===== src/rtl/kbd_pkg.sv =====
// Shared scancode constants, FSM state encoding and event field layout
// for the PS/2 keyboard event controller.
package kbd_pkg;

    localparam logic [7:0] SC_EXT    = 8'hE0;
    localparam logic [7:0] SC_BRK    = 8'hF0;
    localparam logic [7:0] SC_PAUSE  = 8'hE1;
    localparam logic [7:0] SC_LSHIFT = 8'h12;
    localparam logic [7:0] SC_RSHIFT = 8'h59;
    localparam logic [7:0] SC_CTRL   = 8'h14;
    localparam logic [7:0] SC_ALT    = 8'h11;
    localparam logic [7:0] SC_CAPS   = 8'h58;
    localparam logic [7:0] SC_ERR0   = 8'h00;
    localparam logic [7:0] SC_ERR1   = 8'hFF;

    localparam int EVT_W   = 10;
    localparam int EVT_BRK = 9;
    localparam int EVT_EXT = 8;

    typedef enum logic [1:0] {
        ST_IDLE,
        ST_POP,
        ST_PARSE
    } kbd_state_t;

endpackage


===== src/rtl/kbd_evt_fifo.sv =====
// Synchronous event FIFO with registered pointers; a write while full is
// accepted only when a read retires the head in the same cycle.
module kbd_evt_fifo #(
    parameter int DEPTH = 4,
    parameter int WIDTH = 10
) (
    input  logic             clk,
    input  logic             clrn,
    input  logic             i_wr,
    input  logic [WIDTH-1:0] i_wdata,
    input  logic             i_rd,
    output logic [WIDTH-1:0] o_rdata,
    output logic             o_full,
    output logic             o_empty
);

    localparam int AW = $clog2(DEPTH);
    localparam logic [AW:0] FULL_CNT = (AW+1)'(DEPTH);

    logic [WIDTH-1:0] r_mem [DEPTH];
    logic [AW-1:0]    r_wptr;
    logic [AW-1:0]    r_rptr;
    logic [AW:0]      r_count;
    logic             w_rd_ok;
    logic             w_wr_ok;

    assign o_empty = (r_count == '0);
    assign o_full  = (r_count == FULL_CNT);
    assign o_rdata = r_mem[r_rptr];
    assign w_rd_ok = i_rd & ~o_empty;
    assign w_wr_ok = i_wr & (~o_full | w_rd_ok);

    always_ff @(posedge clk) begin
        if (w_wr_ok) r_mem[r_wptr] <= i_wdata;
    end

    always_ff @(posedge clk or negedge clrn) begin
        if (!clrn) begin
            r_wptr  <= '0;
            r_rptr  <= '0;
            r_count <= '0;
        end else begin
            if (w_wr_ok) r_wptr <= r_wptr + AW'(1);
            if (w_rd_ok) r_rptr <= r_rptr + AW'(1);
            case ({w_wr_ok, w_rd_ok})
                2'b10:   r_count <= r_count + (AW+1)'(1);
                2'b01:   r_count <= r_count - (AW+1)'(1);
                default: r_count <= r_count;
            endcase
        end
    end

endmodule


===== src/rtl/kbd_event_ctrl.sv =====
// Pops PS/2 scancode bytes, parses make/break/E0/E1 sequences into 10-bit
// key events, tracks modifiers/caps and queues events for the consumer.
module kbd_event_ctrl
    import kbd_pkg::*;
#(
    parameter int EVQ_DEPTH  = 4,
    parameter bit REPEAT_EN  = 1'b0,
    parameter int PAUSE_SKIP = 7
) (
    input  logic             clk,
    input  logic             clrn,
    input  logic [7:0]       ps2_data,
    input  logic             ps2_ready,
    output logic             ps2_nextdata_n,
    output logic [EVT_W-1:0] evt_data,
    output logic             evt_valid,
    input  logic             evt_ready,
    output logic             shift,
    output logic             ctrl,
    output logic             alt,
    output logic             caps,
    output logic [7:0]       make_count,
    output logic             evt_overflow,
    output logic [7:0]       err_count
);

    kbd_state_t r_state, w_next;
    logic [7:0] r_byte;
    logic       r_nextdata_n;
    logic       r_ext, r_brk;
    logic [7:0] r_skip;
    logic [8:0] r_last_make;
    logic       r_last_valid;
    logic       r_shl, r_shr, r_ctl, r_ctr, r_altl, r_altr, r_caps;
    logic [7:0] r_make_cnt, r_err_cnt;
    logic       r_ovf;

    logic       w_parse, w_prefix, w_is_key, w_repeat, w_evt_wr;
    logic       w_full, w_empty, w_pop, w_accept;
    logic [8:0] w_key;

    always_comb begin
        w_next = r_state;
        case (r_state)
            ST_IDLE:  if (ps2_ready) w_next = ST_POP;
            ST_POP:   w_next = ST_PARSE;
            ST_PARSE: w_next = ST_IDLE;
            default:  w_next = ST_IDLE;
        endcase
    end

    // The pop strobe is registered from the next state so it is low exactly while in POP.
    always_ff @(posedge clk or negedge clrn) begin
        if (!clrn) begin
            r_state      <= ST_IDLE;
            r_nextdata_n <= 1'b1;
            r_byte       <= '0;
        end else begin
            r_state      <= w_next;
            r_nextdata_n <= (w_next != ST_POP);
            if (r_state == ST_IDLE && ps2_ready) r_byte <= ps2_data;
        end
    end

    assign w_parse  = (r_state == ST_PARSE) && (r_skip == '0);
    assign w_prefix = (r_byte == SC_EXT) || (r_byte == SC_BRK) || (r_byte == SC_PAUSE) ||
                      (r_byte == SC_ERR0) || (r_byte == SC_ERR1);
    assign w_is_key = w_parse && !w_prefix;
    assign w_key    = {r_ext, r_byte};
    assign w_repeat = !r_brk && r_last_valid && (r_last_make == w_key);
    assign w_evt_wr = w_is_key && !(w_repeat && !REPEAT_EN);
    assign w_pop    = !w_empty && evt_ready;
    assign w_accept = w_evt_wr && (!w_full || w_pop);

    always_ff @(posedge clk or negedge clrn) begin
        if (!clrn) begin
            r_ext <= 1'b0; r_brk <= 1'b0; r_skip <= '0; r_err_cnt <= '0;
            r_last_make <= '0; r_last_valid <= 1'b0;
            r_shl <= 1'b0; r_shr <= 1'b0; r_ctl <= 1'b0; r_ctr <= 1'b0;
            r_altl <= 1'b0; r_altr <= 1'b0; r_caps <= 1'b0;
        end else if (r_state == ST_PARSE) begin
            if (r_skip != '0) begin
                r_skip <= r_skip - 8'd1;
            end else begin
                case (r_byte)
                    SC_EXT:   r_ext  <= 1'b1;
                    SC_BRK:   r_brk  <= 1'b1;
                    SC_PAUSE: r_skip <= 8'(PAUSE_SKIP);
                    SC_ERR0, SC_ERR1: begin
                        if (r_err_cnt != 8'hFF) r_err_cnt <= r_err_cnt + 8'd1;
                        r_ext <= 1'b0;
                        r_brk <= 1'b0;
                    end
                    default: begin
                        r_ext <= 1'b0;
                        r_brk <= 1'b0;
                        if (!r_brk) begin
                            r_last_make  <= w_key;
                            r_last_valid <= 1'b1;
                        end else if (r_last_make == w_key) begin
                            r_last_valid <= 1'b0;
                        end
                        case (r_byte)
                            SC_LSHIFT: r_shl <= !r_brk;
                            SC_RSHIFT: r_shr <= !r_brk;
                            SC_CTRL:   if (r_ext) r_ctr <= !r_brk; else r_ctl <= !r_brk;
                            SC_ALT:    if (r_ext) r_altr <= !r_brk; else r_altl <= !r_brk;
                            SC_CAPS:   if (!r_brk && !w_repeat) r_caps <= !r_caps;
                            default:   ;
                        endcase
                    end
                endcase
            end
        end
    end

    always_ff @(posedge clk or negedge clrn) begin
        if (!clrn) begin
            r_make_cnt <= '0;
            r_ovf      <= 1'b0;
        end else begin
            if (w_accept && !r_brk)  r_make_cnt <= r_make_cnt + 8'd1;
            if (w_evt_wr && !w_accept) r_ovf    <= 1'b1;
        end
    end

    kbd_evt_fifo #(
        .DEPTH (EVQ_DEPTH),
        .WIDTH (EVT_W)
    ) u_fifo (
        .clk     (clk),
        .clrn    (clrn),
        .i_wr    (w_evt_wr),
        .i_wdata ({r_brk, r_ext, r_byte}),
        .i_rd    (w_pop),
        .o_rdata (evt_data),
        .o_full  (w_full),
        .o_empty (w_empty)
    );

    assign ps2_nextdata_n = r_nextdata_n;
    assign evt_valid      = !w_empty;
    assign shift          = r_shl | r_shr;
    assign ctrl           = r_ctl | r_ctr;
    assign alt            = r_altl | r_altr;
    assign caps           = r_caps;
    assign make_count     = r_make_cnt;
    assign err_count      = r_err_cnt;
    assign evt_overflow   = r_ovf;

endmodule

===== config.mk =====
export PLATFORM = asap7
export DESIGN_NAME = kbd_event_ctrl
export DESIGN_NICKNAME = d
export VERILOG_FILES = /design/src/rtl/kbd_pkg.sv /design/src/rtl/kbd_evt_fifo.sv /design/src/rtl/kbd_event_ctrl.sv
export SDC_FILE = /design/constraint.sdc
export NUM_CORES = 1
export LEC_CHECK = 0
export ABC_CLOCK_PERIOD_IN_PS = 590
export CORE_MARGIN = 1.2
export CORE_UTILIZATION = 50
export CORNER = WC
export CTS_CLUSTER_SIZE = 28
export DETAILED_ROUTE_END_ITERATION = 10
export DONT_BUFFER_PORTS = 1
export PLACE_DENSITY_LB_ADDON = 0.08
export SLEW_MARGIN = 20
export SYNTH_ARGS = -nofsm -noshare
export SYNTH_HDL_FRONTEND = slang
export SYNTH_SLANG_ARGS = --single-unit

===== constraint.sdc =====
# times in ps, capacitances in fF
create_clock -name clk -period 590 [get_ports clk]
set_clock_uncertainty 10 [all_clocks]
set_input_delay 29.5 -clock clk [delete_from_list [all_inputs] [get_ports clk]]
set_output_delay 29.5 -clock clk [all_outputs]
set_load 1 [all_outputs]

# == Word level (Yosys, flattened, before mapping) ==
# Memories as Yosys holds them, arrays and structs flattened.
# Index checks and enable logic that the tools add are counted.
# word_totals
reg_bits,62
elab_cells,119
output_inout_bits,33
mem_count,1
input_bits,12
mem_bits_rw,40
# mem_list
name,depth,word_bits,rd,rd_ports_with_merged_regs,write_ports,line,source
u_fifo.r_mem,4,10,1,0,1,kbd_evt_fifo.sv:20,logic [WIDTH-1:0] r_mem [DEPTH];
# classes
bitwise_logic,14
n_eq_ne,18
addsub,7
mux,11
reduce_logical,47
# ops
cell,count
8-bit equality test (second input constant),4
5-bit AND reduction,5
8-bit by 5-bit equality test with 1-bit output (second input constant),3
4-bit AND reduction,5
8-bit by 1-bit adder with 8-bit output (second input constant),2
8-bit by 7-bit equality test with 1-bit output (second input constant),2
8-bit zero test,2
8-bit two-way mux,2
1-bit logical AND,11
9-bit equality test,1
8-bit inequality test (second input constant),1
1-bit NOT,8
8-bit nonzero test,1
8-bit by 1-bit subtractor with 8-bit output (second input constant),1
1-bit zero test,7
3-bit case mux with 2 select lines,1
3-bit AND reduction,2
2-bit OR reduction,3
1-bit logical OR,5
5-bit OR reduction,1
2-bit by 1-bit adder with 2-bit output (second input constant),2
2-bit by 1-bit equality test with 1-bit output (second input constant),2
2-bit equality test (second input constant),2
1-bit two-way mux,4
13 further kinds,20

# == Logic depth before layout (Yosys ltp) ==
# Gate-level depths: netlist of the first run.
# depth
depth_word,11
ltp_mapped,11
mapped_depth_nobuf,7

# == By module ==
# A second synthesis of the first run with hierarchy kept.
# unflattened
hier_cells,568
hier_area_um2,79.067
# modules_own_cells
mod,area_each_um2,instances,cells_per_inst,seq_area_each_um2
kbd_event_ctrl,45.548,1,311,20.849
kbd_evt_fifo,33.519,1,257,14.318

# == Worst setup path after synthesis of the first run ==
# OpenSTA, ideal clock, no wires.
# synth_timing
path_kind,reg2reg
from,reg r_skip[4]
to,mem u_fifo.r_mem[2][4]
synth_period_minus_slack_ps,579.2
n_path_buf,3
setup_slack_ps,10.8
setup_ps,28.8
required_time_ps,551.2
path_stages_with_launch,11
t_arrival_ps,540.4
path_cell_list,DFFASRHQNx1 -> AND4x2 -> AND5x2 -> NAND2x2 -> OR3x1 -> BUFx6f -> OR5x1 -> BUFx6f -> BUFx12f -> NAND2x1 -> OA21x2
# synth_between
elab_chain_cells,7
# synth_rtl
element,line,source
start: declaration,kbd_event_ctrl.sv:31,logic [7:0] r_skip;
start signal: assignment,kbd_event_ctrl.sv:83,r_skip <= r_skip - 8'd1;
start signal: assignment,kbd_event_ctrl.sv:88,SC_PAUSE: r_skip <= 8'(PAUSE_SKIP);
8-bit zero test,kbd_event_ctrl.sv:65,assign w_parse = (r_state == ST_PARSE) && (r_skip == '0);
1-bit logical AND,kbd_event_ctrl.sv:65,
1-bit logical AND,kbd_event_ctrl.sv:68,assign w_is_key = w_parse && !w_prefix;
1-bit logical AND,kbd_event_ctrl.sv:71,assign w_evt_wr = w_is_key && !(w_repeat && !REPEAT_EN);
1-bit AND,kbd_evt_fifo.sv:31,assign w_wr_ok = i_wr & (~o_full | w_rd_ok);
1-bit two-way mux,kbd_evt_fifo.sv:34,if (w_wr_ok) r_mem[r_wptr] <= i_wdata;
1-bit two-way mux (not written as such),kbd_evt_fifo.sv:34,
end: declaration,kbd_evt_fifo.sv:20,
# Every way passes these cells.

# == Worst setup path in the final report of the first run ==
# layout_timing
from,reg r_byte[4]
to,reg u_fifo.r_count[2]
# layout_between
elab_chain_cells,11
word_cells_on_any_way,20
cone_classes,eq/ne (7); mux (1); bitwise (1); reduce/logical (11)
# layout_rtl
element,line,source
start: declaration,kbd_event_ctrl.sv:28,logic [7:0] r_byte;
start signal: assignment,kbd_event_ctrl.sv:61,if (r_state == ST_IDLE && ps2_ready) r_byte <= ps2_data;
8-bit equality test,kbd_event_ctrl.sv:66,assign w_prefix = (r_byte == SC_EXT) || (r_byte == SC_BRK) || (r_byte == SC_PAUSE) ||
1-bit logical OR (3 in series),kbd_event_ctrl.sv:66,
1-bit logical OR,kbd_event_ctrl.sv:67,(r_byte == SC_ERR0) || (r_byte == SC_ERR1);
1-bit zero test,kbd_event_ctrl.sv:68,
1-bit logical AND,kbd_event_ctrl.sv:68,
1-bit logical AND *,kbd_event_ctrl.sv:71,
1-bit AND *,kbd_evt_fifo.sv:31,
2-bit by 1-bit equality test with 1-bit output / 2-bit equality test (equally long branches),kbd_evt_fifo.sv:45,"case ({w_wr_ok, w_rd_ok})"
3-bit case mux with 2 select lines / 2-bit nonzero test (equally long branches),--,
end signal: assignment,kbd_evt_fifo.sv:46,2'b10: r_count <= r_count + (AW+1)'(1);
end signal: assignment,kbd_evt_fifo.sv:47,2'b01: r_count <= r_count - (AW+1)'(1);
end signal: assignment,kbd_evt_fifo.sv:48,default: r_count <= r_count;
end: declaration,kbd_evt_fifo.sv:23,logic [AW:0] r_count;
# Mark *: on every way between the ends. The rest lies on a longest branch, timed or not.
# A chain may end at the register's enable or synchronous reset.

==> out/qor.log, run 1 <==
[floorplan] die width 14.6 um
[setup_path] R2R Path End u_fifo.r_count[2]$_DFFE_PN0P_
[clocking] number of levels in the clock H-tree 3
[timing] slew at the pin with the worst max-slew slack 189 ps
[timing] minimum clock period 572 ps
[timing] setup slack after layout 17.8 ps
[power_and_ir_drop] largest vdd supply drop 2.00 mV
[synthesis] basic-gate share of the synthesized area counting and, or, nand and nor cells 22.4%
[setup_path] data arrival time of the critical path 634 ps
[timing] RSZ-0062 raised after global routing false
[power_and_ir_drop] switching power 0.000214 W
[global_route] vias in the first global route 4395
[drt] average wire length per cell after detail routing 1.74 um
[place] total placed cells including tap cells 670
[worst_hold_path] worst hold path startpoint ps2_ready
[place] DP Wirelength 899 um
[drt] DRC 0
[synthesis] Syn Inst Count 516
[synthesis] share of synthesized cell area in full adder, half adder and majority cells 0%
[timing] final number of hold-violating endpoints 0
[finish] share of post-route cells with drive strength above 1 33.3%
[setup_path] depth of the most critical reg-to-reg path 9
[synthesis] Synth area leaders DFFASRHQNx1 (32%), DFFHQNx1 (16%), NAND2x1 (7.2%)
[floorplan] vertical die dimension 14.6 um
[power_and_ir_drop] switching power share of the total 32.8%
[power_and_ir_drop] combinational group share of total power 40.4%
[global_route] pin count of the biggest net entering global routing 63
[worst_hold_path] Worst Hold Depth 3
[place] I/O Buffers 0
[power_and_ir_drop] Overall Power 0.000654 W
[synthesis] Seq/Total Area, Yosys 47.5%
[timing] Post-Route Hold Slack 10.7 ps
[floorplan] I/O Pins 45
[drt] overall via count from detail_route 4833
[global_route] global-route wire length before repair 2070 um
[synthesis] Synth Flop Type DFFASRHQNx1
[clocking] TritonCTS clock tree done
[drt] length of routed M4 wiring 78 um
[clocking] clk slew on worst S/H paths 46 ps
[clocking] buffer depth of the longest clock path 2
[finish] layout overhead on the synthesized area 14.5%
[synthesis] post-synthesis average cell area 0.144 um^2
[setup_path] startpoint of the worst-slack reg-to-reg timing path r_byte[4]$_DFFE_PN0P_
[setup_path] type of the worst setup path flop to flop
[drt] length of routed wiring on M2 508 um
[clocking] Num Clock Sinks 102
[floorplan] placement row count 44
[drt] routed wire length on M3 640 um
[setup_path] worst path required time 652 ps
[synthesis] Cell Area, Synth 74.1 um^2
[global_route] Remaining Overflow, GRT 0
[synthesis] post-synthesis async set-or-reset flop share 60.8%
[setup_path] critical path endpoint category flop
[synthesis] post-synth top area share 31.7%
[drt] Final Routed Wirelength 1260 um
[drt] routed vias/inst 6.67
[clocking] worst skew pair latency 99 ps
[finish] multi-input combinational cell area 33.6 um^2
[timing] final setup vio count 0
[floorplan] Die Footprint 212 um^2
[place] Worst Setup Slack post-DPL 8.07 ps
[worst_hold_path] type of the most critical hold path input port to flop
[synthesis] cell type with the largest total area after synthesis DFFASRHQNx1
[clocking] total CTS buffers 9
[clocking] clk root buf BUFx4
[timing] Setup TNS Final 0 ps
[timing] final count of pins violating max slew 0
[place] gp weighted congestion 0.530
[global_route] All-Layer GR Usage 7.53%
[finish] total inserted antenna cells 0
[setup_path] flop-to-flop setup slack 18 ps
[power_and_ir_drop] sequential share of power 42.4%
[finish] final net count 644
[setup_path] peak fanout along the critical path 11
[floorplan] initial core utilization 51.6%
[synthesis] post-synthesis xor/xnor area fraction 5.86%
[timing] post-route fraction of the period consumed by the critical path 97.0%
[finish] commonest cells after routing, fill and taps aside DFFASRHQNx1 (62), TIEHIx1 (62), BUFx2 (62), NAND2x1 (61), INVx1 (60)
[setup_path] kind of start point of the critical path flop
[finish] Fillers 778
[worst_hold_path] endpoint of the worst hold-timing path r_state[0]$_DFF_PN0_
[timing] max_slew headroom 40.8%
[power_and_ir_drop] power share of the clock group 17.2%
[drt] starting DRC count in detailed routing 77
[synthesis] count of yosys warnings during synthesis 1
[floorplan] core outline area 144 um^2
[power_and_ir_drop] Internal Dissipation 0.000439 W
[status] status finished clean
[synthesis] number of distinct library cell variants in the gate-level netlist after synthesis 34
[power_and_ir_drop] static leakage 869 nW
[synthesis] combinational family with the most area after synthesis simple AND/OR/NAND/NOR gates
[drt] router iterations before antenna repair 2
[drt] remaining antenna violation count after routing 0
[timing] highest clock rate 1.75 GHz
[synthesis] compound-cell area share of the yosys netlist 17.1%
[finish] sequential cell area 35.2 um^2
[synthesis] #FFs+latches synth 102
[finish] final cell count without fillers 725
[flow_run] number of max-cap violations 0
[power_and_ir_drop] total power divided by cell area 7700 nW/um^2
[per-stage QoR]
step                cell area (um^2)  utilization (%)
finish                          84.9             59.1
global route                    84.9             59.1
CTS                             84.6             58.9
detailed placement              79.2             55.1
global placement                79.2             55.1
floorplan                       76.8                -
[routing by layer]
layer	up-vias	track usage, %	part of all wire [%]
M6	0	0	0
M5	0	2.39	2.8
M1	1872	-	-
M7	-	0	0
M2	2732	16.7	40
M4	37	1.96	6.2
M3	192	15.6	51
[power by group through the flow]
stage	combinational (W)	clock (W)	sequential, W
finish	0.000264	0.000112	0.000277
detailed placement	0.000256	0	0.000283
global route	0.000279	0.000119	0.000281
floorplan	0.000226	0	0.000281
global placement	0.000253	0	0.000282
CTS	0.000265	0.000114	0.000277
[worst max-delay path by stage]
stage / cells after the start / from / end
after floorplan: 10 / r_skip[4]$_DFFE_PN0P_ / u_fifo.r_mem[2][4]$_DFFE_PP_
after CTS: 8 / r_byte[4]$_DFFE_PN0P_ / u_fifo.r_count[1]$_DFFE_PN0P_
after global placement: 8 / r_skip[0]$_DFFE_PN0P_ / u_fifo.r_count[2]$_DFFE_PN0P_
final: 9 / r_byte[4]$_DFFE_PN0P_ / u_fifo.r_count[2]$_DFFE_PN0P_
after detailed placement: 8 / r_byte[4]$_DFFE_PN0P_ / u_fifo.r_count[1]$_DFFE_PN0P_
after global routing: 9 / r_byte[4]$_DFFE_PN0P_ / r_altl$_DFFE_PN0P_
[final cells by class]
class | instances | share of cell area [%]
timing repair buffer | 71 | 6.56
inverter | 60 | 3.09
tap | 88 | 3.02
sequential | 102 | 41.4
tie | 62 | 3.20
clock buffer | 12 | 2.35
multi-input combinational | 326 | 39.6
clock inverter | 4 | 0.687
[Yosys cell counts, types with 7 or more instances]
library cell  instances
DFFASRHQNx1          62
AND2x2               29
BUFx3                 7
OR5x1                10
BUFx2                15
INVx1                60
OR4x1                 8
OA21x2               48
AOI21x1              17
NOR2x1               24
AND3x1               11
XNOR2x2              24
OR3x1                17
OA211x2              12
DFFHQNx1             40
AO21x1               35
NAND2x1              61
[registers in the layout, indices dropped and copies added (netlist names), 3 cells and up]
signal and cells:
u_fifo.r_mem 40, r_last_make 9, err_count 8, make_count 8
r_byte 8, r_skip 8, u_fifo.r_count 3
[cells by family (layout without fill, tap and decap cells)]
group / after synthesis / count (layout)
flops: 102 / 102
xor+xnor: 27 / 27
other cells: 1 / 62
compound gates: 122 / 122
buf+inv: 87 / 147
simple gates: 177 / 177
[worst max-delay path, cell delays in order, from the launching register on]
cell         delay [ps]
DFFASRHQNx1         114
BUFx3                40
XNOR2x2              43
OR3x1                38
NAND2x2              20
OR3x2                79
BUFx2                51
OR5x1                73
OA21x2               31
XNOR2x2              42
[repair_timing]
item                                    4_1_cts  5_1_grt
endpoints found under the setup margin        0       61
endpoints found under the hold margin        77        9
hold buffers                                 36        1
setup buffers                                 0        2
Note: power is estimated with default switching activity, not from simulation.
==> inputs of run 2 (changes only) <==
Settings changed: ABC_CLOCK_PERIOD_IN_PS 590 to 505.
Clock period 590 ps to 505 ps, I/O delays scaled along.
==> out/qor.log, run 2 (synthesis gave the netlist of run 1 again) <==
[place] I/O Buffers 0
[timing] max_slew headroom 39.9%
[clocking] clk root buf BUFx4
[drt] router iterations before antenna repair 3
[floorplan] vertical die dimension 14.6 um
[power_and_ir_drop] static leakage 1000 nW
[timing] minimum clock period 541 ps
[setup_path] worst path required time 565 ps
[worst_hold_path] type of the most critical hold path input port to flop
[finish] layout overhead on the synthesized area 21.4%
[global_route] pin count of the biggest net entering global routing 63
[drt] Final Routed Wirelength 1340 um
[global_route] global-route wire length before repair 2170 um
[drt] starting DRC count in detailed routing 91
[drt] routed vias/inst 6.44
[finish] Fillers 762
[status] status complete, but fails checks
[finish] number of flip-flops under the largest register name 40
[clocking] TritonCTS clock tree done
[setup_path] data arrival time of the critical path 600 ps
[drt] overall via count from detail_route 4989
[setup_path] peak fanout along the critical path 6
[status] failing checks negative setup slack
[finish] share of post-route cells with drive strength above 1 39.6%
[flow_run] number of max-cap violations 0
[power_and_ir_drop] Overall Power 0.000762 W
[floorplan] initial core utilization 51.6%
[clocking] total CTS buffers 9
[timing] RSZ-0062 raised after global routing true
[timing] Setup TNS Final -1383 ps
[place] DP Wirelength 938 um
[global_route] Remaining Overflow, GRT 0
[place] gp weighted congestion 0.553
[finish] most common cell after layout, fill and taps aside BUFx2
[timing] final count of pins violating max slew 0
[finish] final net count 694
[timing] slew at the pin with the worst max-slew slack 192 ps
[timing] post-route fraction of the period consumed by the critical path 107%
[timing] final number of hold-violating endpoints 0
[finish] utilization after layout 62.6%
[setup_path] type of the worst setup path flop to flop
[global_route] vias in the first global route 4600
[power_and_ir_drop] total power divided by cell area 8470 nW/um^2
[floorplan] die width 14.6 um
[power_and_ir_drop] largest vdd supply drop 2.06 mV
[setup_path] critical path endpoint category flop
[drt] remaining antenna violation count after routing 0
[clocking] buffer depth of the longest clock path 2
[timing] highest clock rate 1.85 GHz
[clocking] number of levels in the clock H-tree 3
[finish] register with the highest flop count u_fifo.r_mem
[clocking] Num Clock Sinks 102
[setup_path] kind of start point of the critical path flop
[clocking] clk slew on worst S/H paths 42 ps
[place] Worst Setup Slack post-DPL -41.6 ps
[finish] commonest cells after routing, fill and taps aside BUFx2 (85), DFFASRHQNx1 (62), TIEHIx1 (62), INVx1 (58), NAND2x1 (58)
[finish] total inserted antenna cells 0
[floorplan] core outline area 144 um^2
[floorplan] I/O Pins 45
[drt] DRC 0
[finish] Largest regs u_fifo.r_mem: 40 flops, r_last_make: 9 flops
[clocking] worst skew pair latency 98 ps
[floorplan] placement row count 44
[global_route] All-Layer GR Usage 7.94%
[floorplan] Die Footprint 212 um^2
[drt] average wire length per cell after detail routing 1.73 um
[timing] setup slack after layout -35.6 ps
[timing] final setup vio count 62
[run 2: cell types whose count changed in the layout (fill, tap and decap cells not counted), moves of 8 or more]
cell    before  now
AND2x2      29   21
AND2x4       0    8
BUFx6f       0   12
BUFx3        4   21
BUFx2       62   85
[run 2: where the power goes]
| part | switching (W) | internal (W) |
|---|---|---|
| Combinational | 0.000147 | 0.000192 |
| Clock | 0.0000631 | 0.0000339 |
| Sequential | 0.0000494 | 0.000276 |
| Total | 0.000260 | 0.000501 |
[run 2: worst paths after layout]
kind,start,end,slack [ps],cells past startpoint
worst max-delay path,r_byte[1]$_DFFE_PN0P_,u_fifo.r_count[2]$_DFFE_PN0P_,-36,10
min in group asynchronous,clrn,make_count[5]$_DFFE_PN0P_,23,5
worst min register to register,err_count[7]$_DFFE_PN0P_,err_count[7]$_DFFE_PN0P_,78,1
worst max register to register,r_byte[1]$_DFFE_PN0P_,u_fifo.r_count[2]$_DFFE_PN0P_,-36,10
worst min-delay path,ps2_ready,r_state[0]$_DFF_PN0_,7,3
max in group asynchronous,clrn,ps2_nextdata_n$_DFF_PN1_,372,5
[run 2: worst max-delay path: stages (launching register included)]
cell and delay, ps:
DFFASRHQNx1 107, BUFx3 42, NAND3x1 22, OR3x1 47
NAND2x2 18, OR3x1 55, BUFx6f 37, BUFx6f 30
OR5x1 70, OA21x2 31, XNOR2x2 43
[run 2: area by class of cell]
| cell class | count | area, um^2 | share of cell area (%) |
|---|---|---|---|
| multi-input combinational | 327 | 35.0 | 38.9 |
| tap | 88 | 2.57 | 2.85 |
| clock buffer | 11 | 1.11 | 1.23 |
| timing repair buffer | 120 | 10.3 | 11.5 |
| inverter | 60 | 2.65 | 2.95 |
| tie | 62 | 2.71 | 3.01 |
| sequential | 102 | 35.2 | 39.1 |
| clock inverter | 5 | 0.452 | 0.502 |
[run 2: what timing repair did]
| item | CTS | global route |
|---|---|---|
| setup endpoints to repair | 75 | 77 |
| hold endpoints to repair | 77 | 19 |
| setup buffers | 10 | 11 |
| pin swaps | 13 | 11 |
| cloned | 1 | 2 |
| hold buffers | 36 | 1 |
[run 2: per-layer routing]
metal,wire length (um),up-vias,share of wire (%),GRT usage (%)
M7,0,-,0,0
M3,683,202,51,16.5
M6,0,0,0,0
M4,100,37,7.4,2.44
M1,-,1973,-,-
M2,527,2777,39,17.6
M5,32,0,2.4,2.10
[run 2: through the flow]
stage          instance area [um^2]  instances  hold slack [ps]
2_1_floorplan                  77.9        577            -27.6
3_3_place_gp                   82.2        698            -10.9
3_5_place_dp                   82.2        698            -10.8
4_1_cts                        87.8        761             1.25
5_1_grt                        90.0        775             5.01
6_report                       90.0        775             7.31
==> inputs of run 3 (changes only) <==
Settings changed: MAX_ROUTING_LAYER from default to M5, SKIP_CTS_REPAIR_TIMING from default to 1.
==> out/qor.log, run 3 (synthesis gave the netlist of run 1 again) <==
[timing] final number of hold-violating endpoints 0
[timing] highest clock rate 1.87 GHz
[setup_path] Slowest cell on crit path DFFASRHQNx1
[clocking] TritonCTS clock tree done
[clocking] total CTS buffers 9
[clocking] worst skew pair latency 98 ps
[global_route] global-route wire length before repair 2070 um
[setup_path] flop-to-flop setup slack -29 ps
[power_and_ir_drop] total power divided by cell area 8520 nW/um^2
[finish] final net count 688
[setup_path] kind of start point of the critical path flop
[setup_path] depth of the most critical reg-to-reg path 9
[setup_path] cell-by-cell trace of the critical path BUFx3, XOR2x2, AO221x1, NOR2x1, AND4x2, BUFx6f, OR5x1, OA21x2, XNOR2x2
[finish] commonest cells after routing, fill and taps aside BUFx2 (88), DFFASRHQNx1 (62), TIEHIx1 (62), INVx1 (58), NAND2x1 (58)
[drt] starting DRC count in detailed routing 87
[timing] Setup TNS Final -1153 ps
[power_and_ir_drop] largest vdd supply drop 2.08 mV
[timing] Post-Route Hold Slack 9.04 ps
[timing] setup slack after layout -29.1 ps
[status] failing checks negative setup slack
[global_route] vias in the first global route 4402
[timing] slew at the pin with the worst max-slew slack 189 ps
[clocking] clk slew on worst S/H paths 44 ps
[drt] DRC 0
[floorplan] core outline area 144 um^2
[status] status complete, but fails checks
[floorplan] die width 14.6 um
[finish] total inserted antenna cells 0
[worst_hold_path] worst hold path startpoint ps2_ready
[clocking] Num Clock Sinks 102
[global_route] Remaining Overflow, GRT 0
[finish] register with the highest flop count u_fifo.r_mem
[place] gp weighted congestion 0.586
[drt] overall via count from detail_route 4916
[setup_path] startpoint of the worst-slack reg-to-reg timing path r_byte[6]$_DFFE_PN0P_
[flow_run] number of max-cap violations 0
[floorplan] Die Footprint 212 um^2
[clocking] number of levels in the clock H-tree 3
[power_and_ir_drop] static leakage 969 nW
[floorplan] initial core utilization 51.6%
[clocking] buffer depth of the longest clock path 2
[drt] Final Routed Wirelength 1340 um
[finish] share of post-route cells with drive strength above 1 39.1%
[floorplan] placement row count 44
[drt] remaining antenna violation count after routing 0
[power_and_ir_drop] Overall Power 0.000757 W
[setup_path] Largest delay share family, worst path simple AND/OR/NAND/NOR gates
[worst_hold_path] Worst Hold Depth 3
[timing] final setup vio count 58
[timing] max_slew headroom 40.9%
[setup_path] type of the worst setup path flop to flop
[place] DP Wirelength 939 um
[setup_path] data arrival time of the critical path 593 ps
[finish] most common cell after layout, fill and taps aside BUFx2
[finish] utilization after layout 61.8%
[clocking] clk root buf BUFx4
[finish] Largest regs u_fifo.r_mem: 40 flops, r_last_make: 9 flops
[setup_path] peak fanout along the critical path 5
[setup_path] critical path endpoint category flop
[place] I/O Buffers 0
[global_route] pin count of the biggest net entering global routing 63
[setup_path] R2R Path End u_fifo.r_count[2]$_DFFE_PN0P_
[floorplan] vertical die dimension 14.6 um
[timing] RSZ-0062 raised after global routing true
[finish] layout overhead on the synthesized area 19.9%
[worst_hold_path] type of the most critical hold path input port to flop
[timing] minimum clock period 534 ps
[setup_path] stage delay of the slowest cell on the critical path 121 ps
[timing] post-route fraction of the period consumed by the critical path 106%
[floorplan] I/O Pins 45
[finish] number of flip-flops under the largest register name 40
[global_route] All-Layer GR Usage 9.86%
[drt] average wire length per cell after detail routing 1.74 um
[drt] router iterations before antenna repair 3
[worst_hold_path] endpoint of the worst hold-timing path r_state[0]$_DFF_PN0_
[setup_path] worst path required time 564 ps
[setup_path] CP bufs+invs 2
[timing] final count of pins violating max slew 0
[drt] routed vias/inst 6.39
[run 3: final cells by class]
cell class / count / area [um^2]
fillers: 779 / 54.9
flip-flops and latches: 102 / 35.2
multi-input cells: 327 / 34.7
repair buffers: 114 / 9.46
tie cells: 62 / 2.71
inverters: 60 / 2.65
well taps: 88 / 2.57
clock buffers: 11 / 1.11
clock inverters: 5 / 0.423
[run 3: power breakdown]
| part | switching, W | leakage, nW | internal (W) | total [W] |
|---|---|---|---|---|
| Sequential | 0.0000489 | 260 | 0.000276 | 0.000325 |
| Combinational | 0.000147 | 685 | 0.000188 | 0.000336 |
| Clock | 0.0000625 | 24.4 | 0.0000336 | 0.0000961 |
[run 3: worst reg2reg max path, stage delays in order (launching register included)]
cell         delay (ps)
DFFASRHQNx1         121
BUFx3                43
XOR2x2               48
AO221x1              31
NOR2x1               29
AND4x2               45
BUFx6f               34
OR5x1                72
OA21x2               30
XNOR2x2              43
[run 3: per-layer routing]
layer  track usage (%)  routed length, um
M7                   -                  0
M6                   -                  0
M5                2.64                 39
M4                1.81                 84
M3                15.5                684
M2                17.0                528
[run 3: through the flow]
step                      worst slack (ps)  cell area (um^2)  cells
after CTS                            -51.8              83.8    714
final                                -29.1              88.8    769
after floorplan                      -56.9              77.9    577
after global placement               -33.1              82.2    698
after global routing                 -44.4              88.8    769
after detailed placement             -41.5              82.2    698
[run 3: worst max-delay path by stage]
stage / from / end / cells after the start
detailed placement: r_byte[4]$_DFFE_PN0P_ / u_fifo.r_count[1]$_DFFE_PN0P_ / 8
global route: r_byte[6]$_DFFE_PN0P_ / u_fifo.r_mem[2][2]$_DFFE_PP_ / 9
CTS: r_byte[4]$_DFFE_PN0P_ / u_fifo.r_count[1]$_DFFE_PN0P_ / 8
floorplan: r_skip[4]$_DFFE_PN0P_ / u_fifo.r_mem[0][3]$_DFFE_PP_ / 10
global placement: r_byte[4]$_DFFE_PN0P_ / u_fifo.r_count[1]$_DFFE_PN0P_ / 8
finish: r_byte[6]$_DFFE_PN0P_ / u_fifo.r_count[2]$_DFFE_PN0P_ / 9
